## config.mk

```make
export PLATFORM = asap7
export DESIGN_NAME = alu_op_dispatch
export DESIGN_NICKNAME = d
export VERILOG_FILES = /design/src/rtl/alu_dispatch_pkg.sv /design/src/rtl/alu_onehot_dec.sv /design/src/rtl/alu_op_dispatch.sv
export SDC_FILE = /design/constraint.sdc
export NUM_CORES = 1
export LEC_CHECK = 0
export BUFFER_PORTS_ARGS = -buffer_cell BUFx2_ASAP7_75t_R
export CAP_MARGIN = 40
export CORE_UTILIZATION = 45
export CORNER = BC
export CTS_CLUSTER_DIAMETER = 10
export DETAILED_ROUTE_END_ITERATION = 10
export PLACE_DENSITY = 0.76
export SETUP_SLACK_MARGIN = 5.0
export SYNTH_ARGS = -nofsm -noshare
export SYNTH_HDL_FRONTEND = slang
export SYNTH_SLANG_ARGS = --single-unit
export TNS_END_PERCENT = 100
```

## constraint.sdc

```tcl
# times in ps, capacitances in fF
create_clock -name clk -period 215 [get_ports clk]
set_clock_uncertainty 10 [all_clocks]
set_input_delay 21.5 -clock clk [delete_from_list [all_inputs] [get_ports clk]]
set_output_delay 21.5 -clock clk [all_outputs]
set_load 2 [all_outputs]
```

## src/rtl/alu_dispatch_pkg.sv

```systemverilog
// Shared definitions for the ALU op dispatcher: state encoding, counter width
// and default multi-cycle configuration.
package alu_dispatch_pkg;

  localparam logic [1:0] IDLE  = 2'd0;
  localparam logic [1:0] MULTI = 2'd1;
  localparam logic [1:0] HOLD  = 2'd2;

  typedef enum logic [1:0] {
    ST_IDLE  = IDLE,
    ST_MULTI = MULTI,
    ST_HOLD  = HOLD
  } state_t;

  localparam int CNT_W = 8;

  localparam logic [3:0] DEF_MC_MASK   = 4'b0100;
  localparam int         DEF_MC_CYCLES = 4;

  // Counter preload for a multi-cycle op; the op completes when it reaches 1.
  function automatic logic [CNT_W-1:0] mc_load(input int cycles);
    return CNT_W'(cycles - 1);
  endfunction

endpackage

```

## src/rtl/alu_onehot_dec.sv

```systemverilog
// Combinational SEL_W-to-2**SEL_W one-hot decoder; generalises the old 2-to-4
// ALU enable decoder.
module alu_onehot_dec #(
  parameter int SEL_W = 2
) (
  input  logic [SEL_W-1:0]      sel,
  output logic [(1<<SEL_W)-1:0] onehot
);

  for (genvar gi = 0; gi < (1 << SEL_W); gi++) begin : g_dec
    assign onehot[gi] = (sel == SEL_W'(gi));
  end

endmodule

```

## src/rtl/alu_op_dispatch.sv

```systemverilog
// Registered ALU op dispatcher: one-hot unit enables, multi-cycle hold and a
// writeback handshake. Optional illegal-op trapping under ALU_DISPATCH_ILLEGAL_EN.
module alu_op_dispatch
  import alu_dispatch_pkg::*;
#(
  parameter int                    SEL_W     = 2,
  parameter logic [(1<<SEL_W)-1:0] MC_MASK   = DEF_MC_MASK,
  parameter int                    MC_CYCLES = DEF_MC_CYCLES
`ifdef ALU_DISPATCH_ILLEGAL_EN
  ,
  parameter logic [(1<<SEL_W)-1:0] LEGAL_MASK = '1
`endif
) (
  input  logic                    clk,
  input  logic                    rst_n,
  input  logic                    flush,
  input  logic                    in_valid,
  output logic                    in_ready,
  input  logic [SEL_W-1:0]        op_sel,
  output logic [(1<<SEL_W)-1:0]   out_en,
  output logic                    out_valid,
  input  logic                    out_ready,
  output logic                    busy
`ifdef ALU_DISPATCH_ILLEGAL_EN
  ,
  output logic                    illegal
`endif
);

  localparam int               N_OPS   = 1 << SEL_W;
  localparam logic [CNT_W-1:0] CNT_LD  = mc_load(MC_CYCLES);
  localparam logic [CNT_W-1:0] CNT_ONE = CNT_W'(1);

  state_t             state_reg;
  logic [N_OPS-1:0]   out_en_reg;
  logic               out_valid_reg;
  logic               busy_reg;
  logic [CNT_W-1:0]   cnt_reg;
  logic [N_OPS-1:0]   dec_onehot;
  logic               accept;
  logic               op_legal;
  logic               op_is_mc;
`ifdef ALU_DISPATCH_ILLEGAL_EN
  logic               illegal_reg;
`endif

  alu_onehot_dec #(
    .SEL_W (SEL_W)
  ) u_dec (
    .sel    (op_sel),
    .onehot (dec_onehot)
  );

  // A stalled HOLD can still take a new op when the current one drains this cycle.
  assign in_ready = !flush && ((state_reg == ST_IDLE) ||
                               ((state_reg == ST_HOLD) && out_ready));
  assign accept   = in_valid && in_ready;

`ifdef ALU_DISPATCH_ILLEGAL_EN
  assign op_legal = LEGAL_MASK[op_sel];
`else
  assign op_legal = 1'b1;
`endif
  // Illegal ops never occupy a unit, so they skip the multi-cycle path.
  assign op_is_mc = MC_MASK[op_sel] && op_legal;

  always_ff @(posedge clk or negedge rst_n) begin
    if (!rst_n) begin
      state_reg     <= ST_IDLE;
      out_en_reg    <= '0;
      out_valid_reg <= 1'b0;
      busy_reg      <= 1'b0;
      cnt_reg       <= '0;
`ifdef ALU_DISPATCH_ILLEGAL_EN
      illegal_reg   <= 1'b0;
`endif
    end else if (flush) begin
      state_reg     <= ST_IDLE;
      out_en_reg    <= '0;
      out_valid_reg <= 1'b0;
      busy_reg      <= 1'b0;
      cnt_reg       <= '0;
`ifdef ALU_DISPATCH_ILLEGAL_EN
      illegal_reg   <= 1'b0;
`endif
    end else begin
      case (state_reg)
        ST_IDLE, ST_HOLD: begin
          if (accept) begin
            out_en_reg <= op_legal ? dec_onehot : '0;
`ifdef ALU_DISPATCH_ILLEGAL_EN
            illegal_reg <= !op_legal;
`endif
            if (op_is_mc) begin
              state_reg     <= ST_MULTI;
              cnt_reg       <= CNT_LD;
              busy_reg      <= 1'b1;
              out_valid_reg <= 1'b0;
            end else begin
              state_reg     <= ST_HOLD;
              cnt_reg       <= '0;
              busy_reg      <= 1'b0;
              out_valid_reg <= 1'b1;
            end
          end else if ((state_reg == ST_HOLD) && out_ready) begin
            state_reg     <= ST_IDLE;
            out_en_reg    <= '0;
            out_valid_reg <= 1'b0;
`ifdef ALU_DISPATCH_ILLEGAL_EN
            illegal_reg   <= 1'b0;
`endif
          end
        end
        ST_MULTI: begin
          if (cnt_reg == CNT_ONE) begin
            state_reg     <= ST_HOLD;
            cnt_reg       <= '0;
            busy_reg      <= 1'b0;
            out_valid_reg <= 1'b1;
          end else begin
            cnt_reg <= cnt_reg - CNT_ONE;
          end
        end
        default: begin
          state_reg     <= ST_IDLE;
          out_en_reg    <= '0;
          out_valid_reg <= 1'b0;
          busy_reg      <= 1'b0;
          cnt_reg       <= '0;
        end
      endcase
    end
  end

  assign out_en    = out_en_reg;
  assign out_valid = out_valid_reg;
  assign busy      = busy_reg;
`ifdef ALU_DISPATCH_ILLEGAL_EN
  assign illegal   = illegal_reg;
`endif

endmodule

```

After elaboration in Yosys (flattened, before gate mapping):

Index checks and enable logic that the tools add are counted.

* bits in registers: 16
* output and inout bits: 7
* logic and storage cells: 56

* add/sub/neg operators: 1
* order comparisons: 1
* equality and inequality tests: 10
* mux-type cells: 28
* reduce and logical (&&, ||, !) cells: 11

Operators with widths (count)
* $mux 8: 3
* $pmux 8 s2: 1
* $mux 2: 6
* $mux 4: 3
* $mux 1: 10
* $eq 8x1->1 const B: 1
* $pmux 4 s2: 1
* $sub 8x1->8 const B: 1
* $eq 2x2->1 const B: 3
* $ne 3x3->1 const B: 2
* $reduce_and 2->1: 3
* $eq 2x1->1 const B: 2
* $logic_not 2->1: 2
* $ne 4x4->1 const B: 1
* $pmux 1 s2: 2
* $pmux 2 s2: 1
* $logic_and 1x1->1: 3
* $lt 2x3->1 const B: 1
* $bmux 1 s2: 1
* $ne 2x2->1 const B: 1
* $reduce_or 2->1: 1
* $logic_not 1->1: 1
* $logic_or 1x1->1: 1

Depth between registers and ports, before layout:

Gate-level depths: netlist (run 1).

* depth after elaboration: 8
* gate-level depth with buffers: 5
* mapped depth without buffers: 4

Modules after synthesis:

A second synthesis (run 1) with hierarchy kept.

* cell total of the unflattened synthesis: 84
* area total of the unflattened synthesis: 12.641 um^2

By module, submodules not included
* alu_op_dispatch: times used 1, cells an instance 79, area an instance 12.174 um^2, seq. area each 5.686 um^2
* alu_onehot_dec: times used 1, cells an instance 5, area an instance 0.467 um^2, seq. area each 0.000 um^2

Least setup slack after synthesis (run 1):

No wires, ideal clock.

* path type: flip-flop to flip-flop
* start point: reg cnt_reg[2]
* end point: reg out_valid_reg, in the netlist out_valid
* setup time: 14.7 ps
* data arrival time: 157.8 ps
* required time: 190.3 ps
* slack: 32.6 ps
* cell stages (with the launch flop): 5
* path through: DFFASRHQNx1 AND4x2 AND5x2 OA21x2 OA22x2

* longest elaborated chain between the ends: 3

Ends and longest elaborated chain
* from (decl): line alu_op_dispatch.sv:38 `logic [CNT_W-1:0] cnt_reg;`
* from (signal assigned): line alu_op_dispatch.sv:121 `cnt_reg <= cnt_reg - CNT_ONE;`
* $eq 8x1->1: line alu_op_dispatch.sv:115 `if (cnt_reg == CNT_ONE) begin`
* $ne 3x3->1 (no source line)
* $reduce_and 2->1 (no source line)
* to (signal assigned): line alu_op_dispatch.sv:108 `out_valid_reg <= 1'b0;`
* to (signal assigned): line alu_op_dispatch.sv:119 `out_valid_reg <= 1'b1;`
* to (signal assigned): line alu_op_dispatch.sv:127 `out_valid_reg <= 1'b0;`
* to (decl): line alu_op_dispatch.sv:36 `logic out_valid_reg;`

No other way between the ends.
A chain may end at the register's enable or synchronous reset.

Final worst setup path (run 1):

Ends and elaborated chain as after synthesis.

==> results of run 1 <==
[metal layers]
metal	vias to the layer above	track usage, %	wire length, um
M7	-	0	0
M6	0	0	0
M5	0	2.243	7
M4	15	2.275	15
M3	38	12.60	123
M2	476	10.54	73
M1	347	-	-
[cell type report]
cell class	count	area (um^2)	area share, %
Clock buffer	4	0.2916	1.859
Tap cell	38	1.108	7.063
Inverter	11	0.4811	3.067
Sequential cell	15	5.686	36.25
Multi-Input combinational cell	53	5.978	38.10
Tie cell	15	0.6561	4.182
Timing Repair Buffer	20	1.487	9.480
[stage by stage]
| stage | std cells | setup slack, ps | util [%] | hold slack, ps | total power, W |
|---|---|---|---|---|---|
| 2_1_floorplan | 96 | 32.57 | - | -5.404 | 0.0001934 |
| 5_1_grt | 156 | 20.94 | 58.99 | 4.500 | 0.0002803 |
| 6_report | 156 | 23.74 | 58.99 | 4.642 | 0.0002701 |
| 3_5_place_dp | 147 | 25.55 | 56.52 | 17.15 | 0.0002116 |
| 4_1_cts | 156 | 24.14 | 58.99 | 5.236 | 0.0002717 |
| 3_3_place_gp | 147 | 29.85 | 56.52 | 16.83 | 0.0002100 |
[placed cells by master (no fill, tap or decap)]
cell	count
NAND3x1	1
AND4x2	1
OA211x2	1
OAI22x1	1
OR3x1	1
OAI21x1	3
OA21x2	7
INVx1	11
AO22x1	1
OR2x2	2
AND5x2	1
AND2x2	4
BUFx3	2
BUFx2	22
OR4x1	1
NOR3x1	1
AO21x1	4
AO32x1	3
XNOR2x2	1
TIEHIx1	15
AND4x1	2
OA31x2	1
NAND2x1	4
AOI21x1	7
AND3x1	4
OR3x4	1
OA22x2	1
DFFASRHQNx1	15
[how the worst min path moves through the flow]
stage	from	to	slack, ps
after detailed placement	rst_n	cnt_reg[5]$_DFFE_PN0P_	17
after CTS	flush	cnt_reg[0]$_DFFE_PN0P_	5
after global routing	rst_n	cnt_reg[5]$_DFFE_PN0P_	5
after global placement	rst_n	cnt_reg[5]$_DFFE_PN0P_	17
after floorplan	rst_n	busy$_DFFE_PN0P_	-5
final	rst_n	cnt_reg[5]$_DFFE_PN0P_	5
[critical path, delay by kind of cell, from the launching register on]
| family | cells | cell delay, ps |
|---|---|---|
| AND/OR/NAND/NOR | 2 | 69 |
| AO/OA/AOI/OAI | 2 | 46 |
| flip-flops | 1 | 54 |
[cell families (layout without fill, tap and decap cells)]
group	count (synthesis)	after routing	share of synthesized area, %
and+or+nand+nor	23	23	20.02
buffers and inverters	13	35	5.418
other	1	15	0.3534
AOI/OAI and AO/OA	29	29	26.97
DFF	15	15	45.94
xor gates and xnor gates	1	1	1.296
[power by group]
part	switching (W)	internal [W]	total, W
clock	0.0000336	0.0000248	0.0000584
sequential	0.0000136	0.0000865	0.000100
combinational	0.0000574	0.0000541	0.000112
total	0.000105	0.000165	0.000270
==> out/qor.yml, run 1 <==
logic_synthesis:
  synth_area_per_cell_um2: 0.1510
  synth.top_cell.area_share_pct: 45.94
  yosys-top-cells-area: "DFFASRHQNx1 46%, AOI21x1 6.6%, OA21x2 5.8%, INVx1 3.9%, AND2x2 2.8%"
  synth_common_cells: "15 x DFFASRHQNx1, 11 x INVx1, 7 x AOI21x1, 7 x OA21x2"
  ys_warn_count: 1
  yosysTopAreaCell: "DFFASRHQNx1"
  async_flop_share_pct: 100.0
  syn_area_um2: 12.38
  ys.flop_type: "DFFASRHQNx1"
  synth.most_common_cell: "DFFASRHQNx1"
  synth.distinct_cells: 28
  synth_seq_cells: 15
  ys_seq_area_share_pct: 45.94
  synth_cells: 82
outcome:
  status: "finished, final reports clean"
layout:
  finalNetCount: 126
  drive_gt1_share_pct: 37.29
  design_area_um2: 15.69
  diodes: 0
  fill_cells: 155
  largest_reg_flops: 8
  area_growth_syn_to_layout_pct: 26.74
cts:
  postCtsSetupRepairBufs: 0
  h-tree-depth: 1
  cts_buffer_depth: 2
  cts_tree: "built"
  cts_sinks: 15
  clk_pin_slew_ps: 19
  insertion_delay_ps: 32
  cts_buffers: 3
  ctsRootBufferMaster: "BUFx2"
  ctsResizeCount: 0
  hold_buffers: 5
grt:
  track_usage_pct: 5.681
  grt_pass1_wl_um: 367
  grt_pass1_vias: 871
  grt-ovfl-total: 0
  grt_max_degree: 16
timing:
  rsz0062_at_grt: "false"
  setup_viol: 0
  period_share_pct: 88.96
  fmax_mhz: 5228
  report.final.slew_viol_count: 0
  max_slew_margin_pct: 82.81
  period_needed_ps: 191.3
  hold_viol: 0
  tightest_slew_ps: 55.01
  tns_ps: 0
setup_path:
  reg2reg_depth: 4
  cp_cell_sequence: "AND4x2 > AND5x2 > OA21x2 > OA22x2"
  cp.arrival_ps: 202
  r2r-start: "cnt_reg[2]$_DFFE_PN0P_"
  critical_path.max_stage_delay_ps: 54
  end_kind: "flop"
  cp.required_ps: 226
  crit_fanout: 5
  cp_slowest_cell: "DFFASRHQNx1"
  r2r_slack_ps: 24
  critPathKind: "flop to flop"
  worstReg2RegEnd: "out_valid$_DFFE_PN0P_"
  startpoint_type: "flop"
  critical_path.startpoint: "cnt_reg[2]$_DFFE_PN0P_"
  endpoint: "out_valid$_DFFE_PN0P_"
flow_run:
  drv_cap: 0
drt:
  vias_per_cell: 5.615
  wire_per_inst_um: 1.404
  drc: 0
  ant_nets: 0
  drt_wl_total_um: 219
  drt_iter0_drc: 11
  dr.pass1.iters: 2
  via_count: 876
power:
  power_density_mw_per_mm2: 17220
  ir_worst_vdd_v: 0.005903
  leakage_nw: 7.025
floorplanning:
  die_x_um: 7.244
  ios: 14
  die_h_um: 7.244
  initial_core_util_pct: 46.54
  die_area_um2: 52.48
  rows: 19
  core-area_um2: 26.59
place:
  dpl.hpwl_um: 172.7
  portBuffers: 13
  dpl-instance-area_um2: 15.03
  gp_congestion: 0.4909
worst_hold_path:
  holdCritPathClass: "input pin to asynchronous set/reset pin"
Note: power is estimated with default switching activity, not from simulation.
==> run 2, diff against run 1 <==
CTS_BUF_LIST = BUFx4_ASAP7_75t_R BUFx8_ASAP7_75t_R   (was not set)
CTS_CLUSTER_DIAMETER = not set   (was 10)
==> run 2 against run 1 <==
Total power increased by 7.5%. Sequential share of layout area decreased by 0.27 points. Via count decreased by 0.11%. Clock power increased by 34%. Cell count unchanged. Maximum frequency increased by 0.20%. Worst setup slack improved by 0.39 ps. Cell area increased by 0.74%. Register-to-register slack about the same. Routed wire length increased by 0.91%. Critical endpoint unchanged.
==> out/qor.yml, run 2 (synthesis gave the netlist of run 1 again) <==
layout:
  final_cell_mix: "18 x BUFx2, 15 x DFFASRHQNx1, 15 x TIEHIx1"
  diodes: 0
  area_growth_syn_to_layout_pct: 27.68
  final_common_cell: "BUFx2"
  design_area_um2: 15.80
  finalNetCount: 126
  drive_gt1_share_pct: 37.29
  largest_reg_flops: 8
drt:
  ant_nets: 0
  via_count: 875
  drc: 0
  drt_wl_total_um: 221
  wire_per_inst_um: 1.417
  drt_iter0_drc: 14
  dr.pass1.iters: 2
  vias_per_cell: 5.609
cts:
  insertion_delay_ps: 37
  cts_tree: "built"
  cts_sinks: 15
  postCtsSetupRepairBufs: 0
  cts_buffer_depth: 2
  ctsRootBufferMaster: "BUFx4"
  h-tree-depth: 1
  clk_pin_slew_ps: 14
  cts_buffers: 3
outcome:
  status: "finished, final reports clean"
worst_hold_path:
  holdCritPathClass: "input pin to asynchronous set/reset pin"
timing:
  period_share_pct: 88.78
  period_needed_ps: 190.9
  setup_viol: 0
  report.final.slew_viol_count: 0
  max_slew_margin_pct: 82.72
  rsz0062_at_grt: "false"
  tns_ps: 0
  hold_viol: 0
  hold_slack_ps: 0.6228
  fmax_mhz: 5239
  tightest_slew_ps: 55.29
floorplanning:
  die_area_um2: 52.48
  rows: 19
  die_h_um: 7.244
  initial_core_util_pct: 46.54
  core-area_um2: 26.59
  die_x_um: 7.244
  ios: 14
setup_path:
  critPathKind: "flop to flop"
  crit_fanout: 5
  worst-path-buf-inv: 0
  cp_cell_sequence: "AND4x2 > AND5x2 > OA21x2 > OA22x2"
  cp.required_ps: 230
  startpoint_type: "flop"
  cp_slowest_cell: "DFFASRHQNx1"
  end_kind: "flop"
  crit_family: "simple AND/OR/NAND/NOR gates"
  critical_path.max_stage_delay_ps: 53
  r2r_slack_ps: 24
  cp.arrival_ps: 206
power:
  clkPwrFrac_pct: 26.9
  leakage_nw: 7.155
  switching_share_pct: 36.16
  switchingPower_w: 0.0001050
  intPower_w: 0.0001854
  power_density_mw_per_mm2: 18370
  pwr-share-comb_pct: 38.5
  sequentialPowerShare_pct: 34.6
  ir_worst_vdd_v: 0.006522
  power_w: 0.0002904
grt:
  grt_max_degree: 16
  grt_pass1_wl_um: 368
  track_usage_pct: 5.695
  grt_pass1_vias: 869
  grt-ovfl-total: 0
flow_run:
  drv_cap: 0
place:
  portBuffers: 13
  gp_congestion: 0.4909
  dpl.hpwl_um: 172.7
  dpl-instance-area_um2: 15.03
[run 2: cell types whose count changed in the layout (fill, tap and decap cells not counted)]
cell   change
BUFx4      +4
BUFx2      -4
[run 2: final cells by class]
cell class / instances / area, um^2
Fill cell: 155 / 10.79
Timing Repair Buffer: 20 / 1.487
Sequential cell: 15 / 5.686
Tap cell: 38 / 1.108
Inverter: 11 / 0.4811
Tie cell: 15 / 0.6561
Multi-Input combinational cell: 53 / 5.978
Clock buffer: 4 / 0.4082
[run 2: final timing paths]
path | start | to | cells after the start
min in group clk | flush | cnt_reg[0]$_DFFE_PN0P_ | 3
setup reg to reg | cnt_reg[2]$_DFFE_PN0P_ | out_valid$_DFFE_PN0P_ | 4
max in group asynchronous | rst_n | out_en[1]$_DFFE_PN0P_ | 3
hold reg to reg | busy$_DFFE_PN0P_ | busy$_DFFE_PN0P_ | 1
hold / removal | rst_n | cnt_reg[5]$_DFFE_PN0P_ | 3
setup / recovery | cnt_reg[2]$_DFFE_PN0P_ | out_valid$_DFFE_PN0P_ | 4
[run 2: metrics by stage]
| step | instances | setup WS (ps) | utilization, % |
|---|---|---|---|
| global placement | 147 | 29.85 | 56.52 |
| floorplan | 96 | 32.57 | - |
| detailed placement | 147 | 25.55 | 56.52 |
| finish | 156 | 24.13 | 59.43 |
| global route | 156 | 21.39 | 59.43 |
| CTS | 156 | 24.60 | 59.43 |
[run 2: timing repair]
action	CTS	global route
hold buffers	5	0
hold endpoints to repair	18	0
gates resized for setup	0	0
[run 2: per-layer routing]
layer	share of wire (%)	global-route usage, %	vias to the layer above	routed length (um)
M7	0	0	-	0
M6	0	0	0	0
M5	3.2	2.243	0	7
M4	5.9	2.275	15	13
M3	56	12.60	40	123
M2	35	10.61	473	77
M1	-	-	347	-
[run 2: power by group through the flow]
stage / Combinational [W] / Clock (W) / Sequential, W
final: 0.000112 / 0.0000782 / 0.000101
after global routing: 0.000116 / 0.0000826 / 0.000101
after CTS: 0.000112 / 0.0000793 / 0.000101
after detailed placement: 0.000109 / 0 / 0.000102
after global placement: 0.000108 / 0 / 0.000102
after floorplan: 0.0000929 / 0 / 0.000101
[run 2: worst min-delay path, cell delays in order]
cell   delay, ps
BUFx2         10
BUFx2         11
BUFx2         28
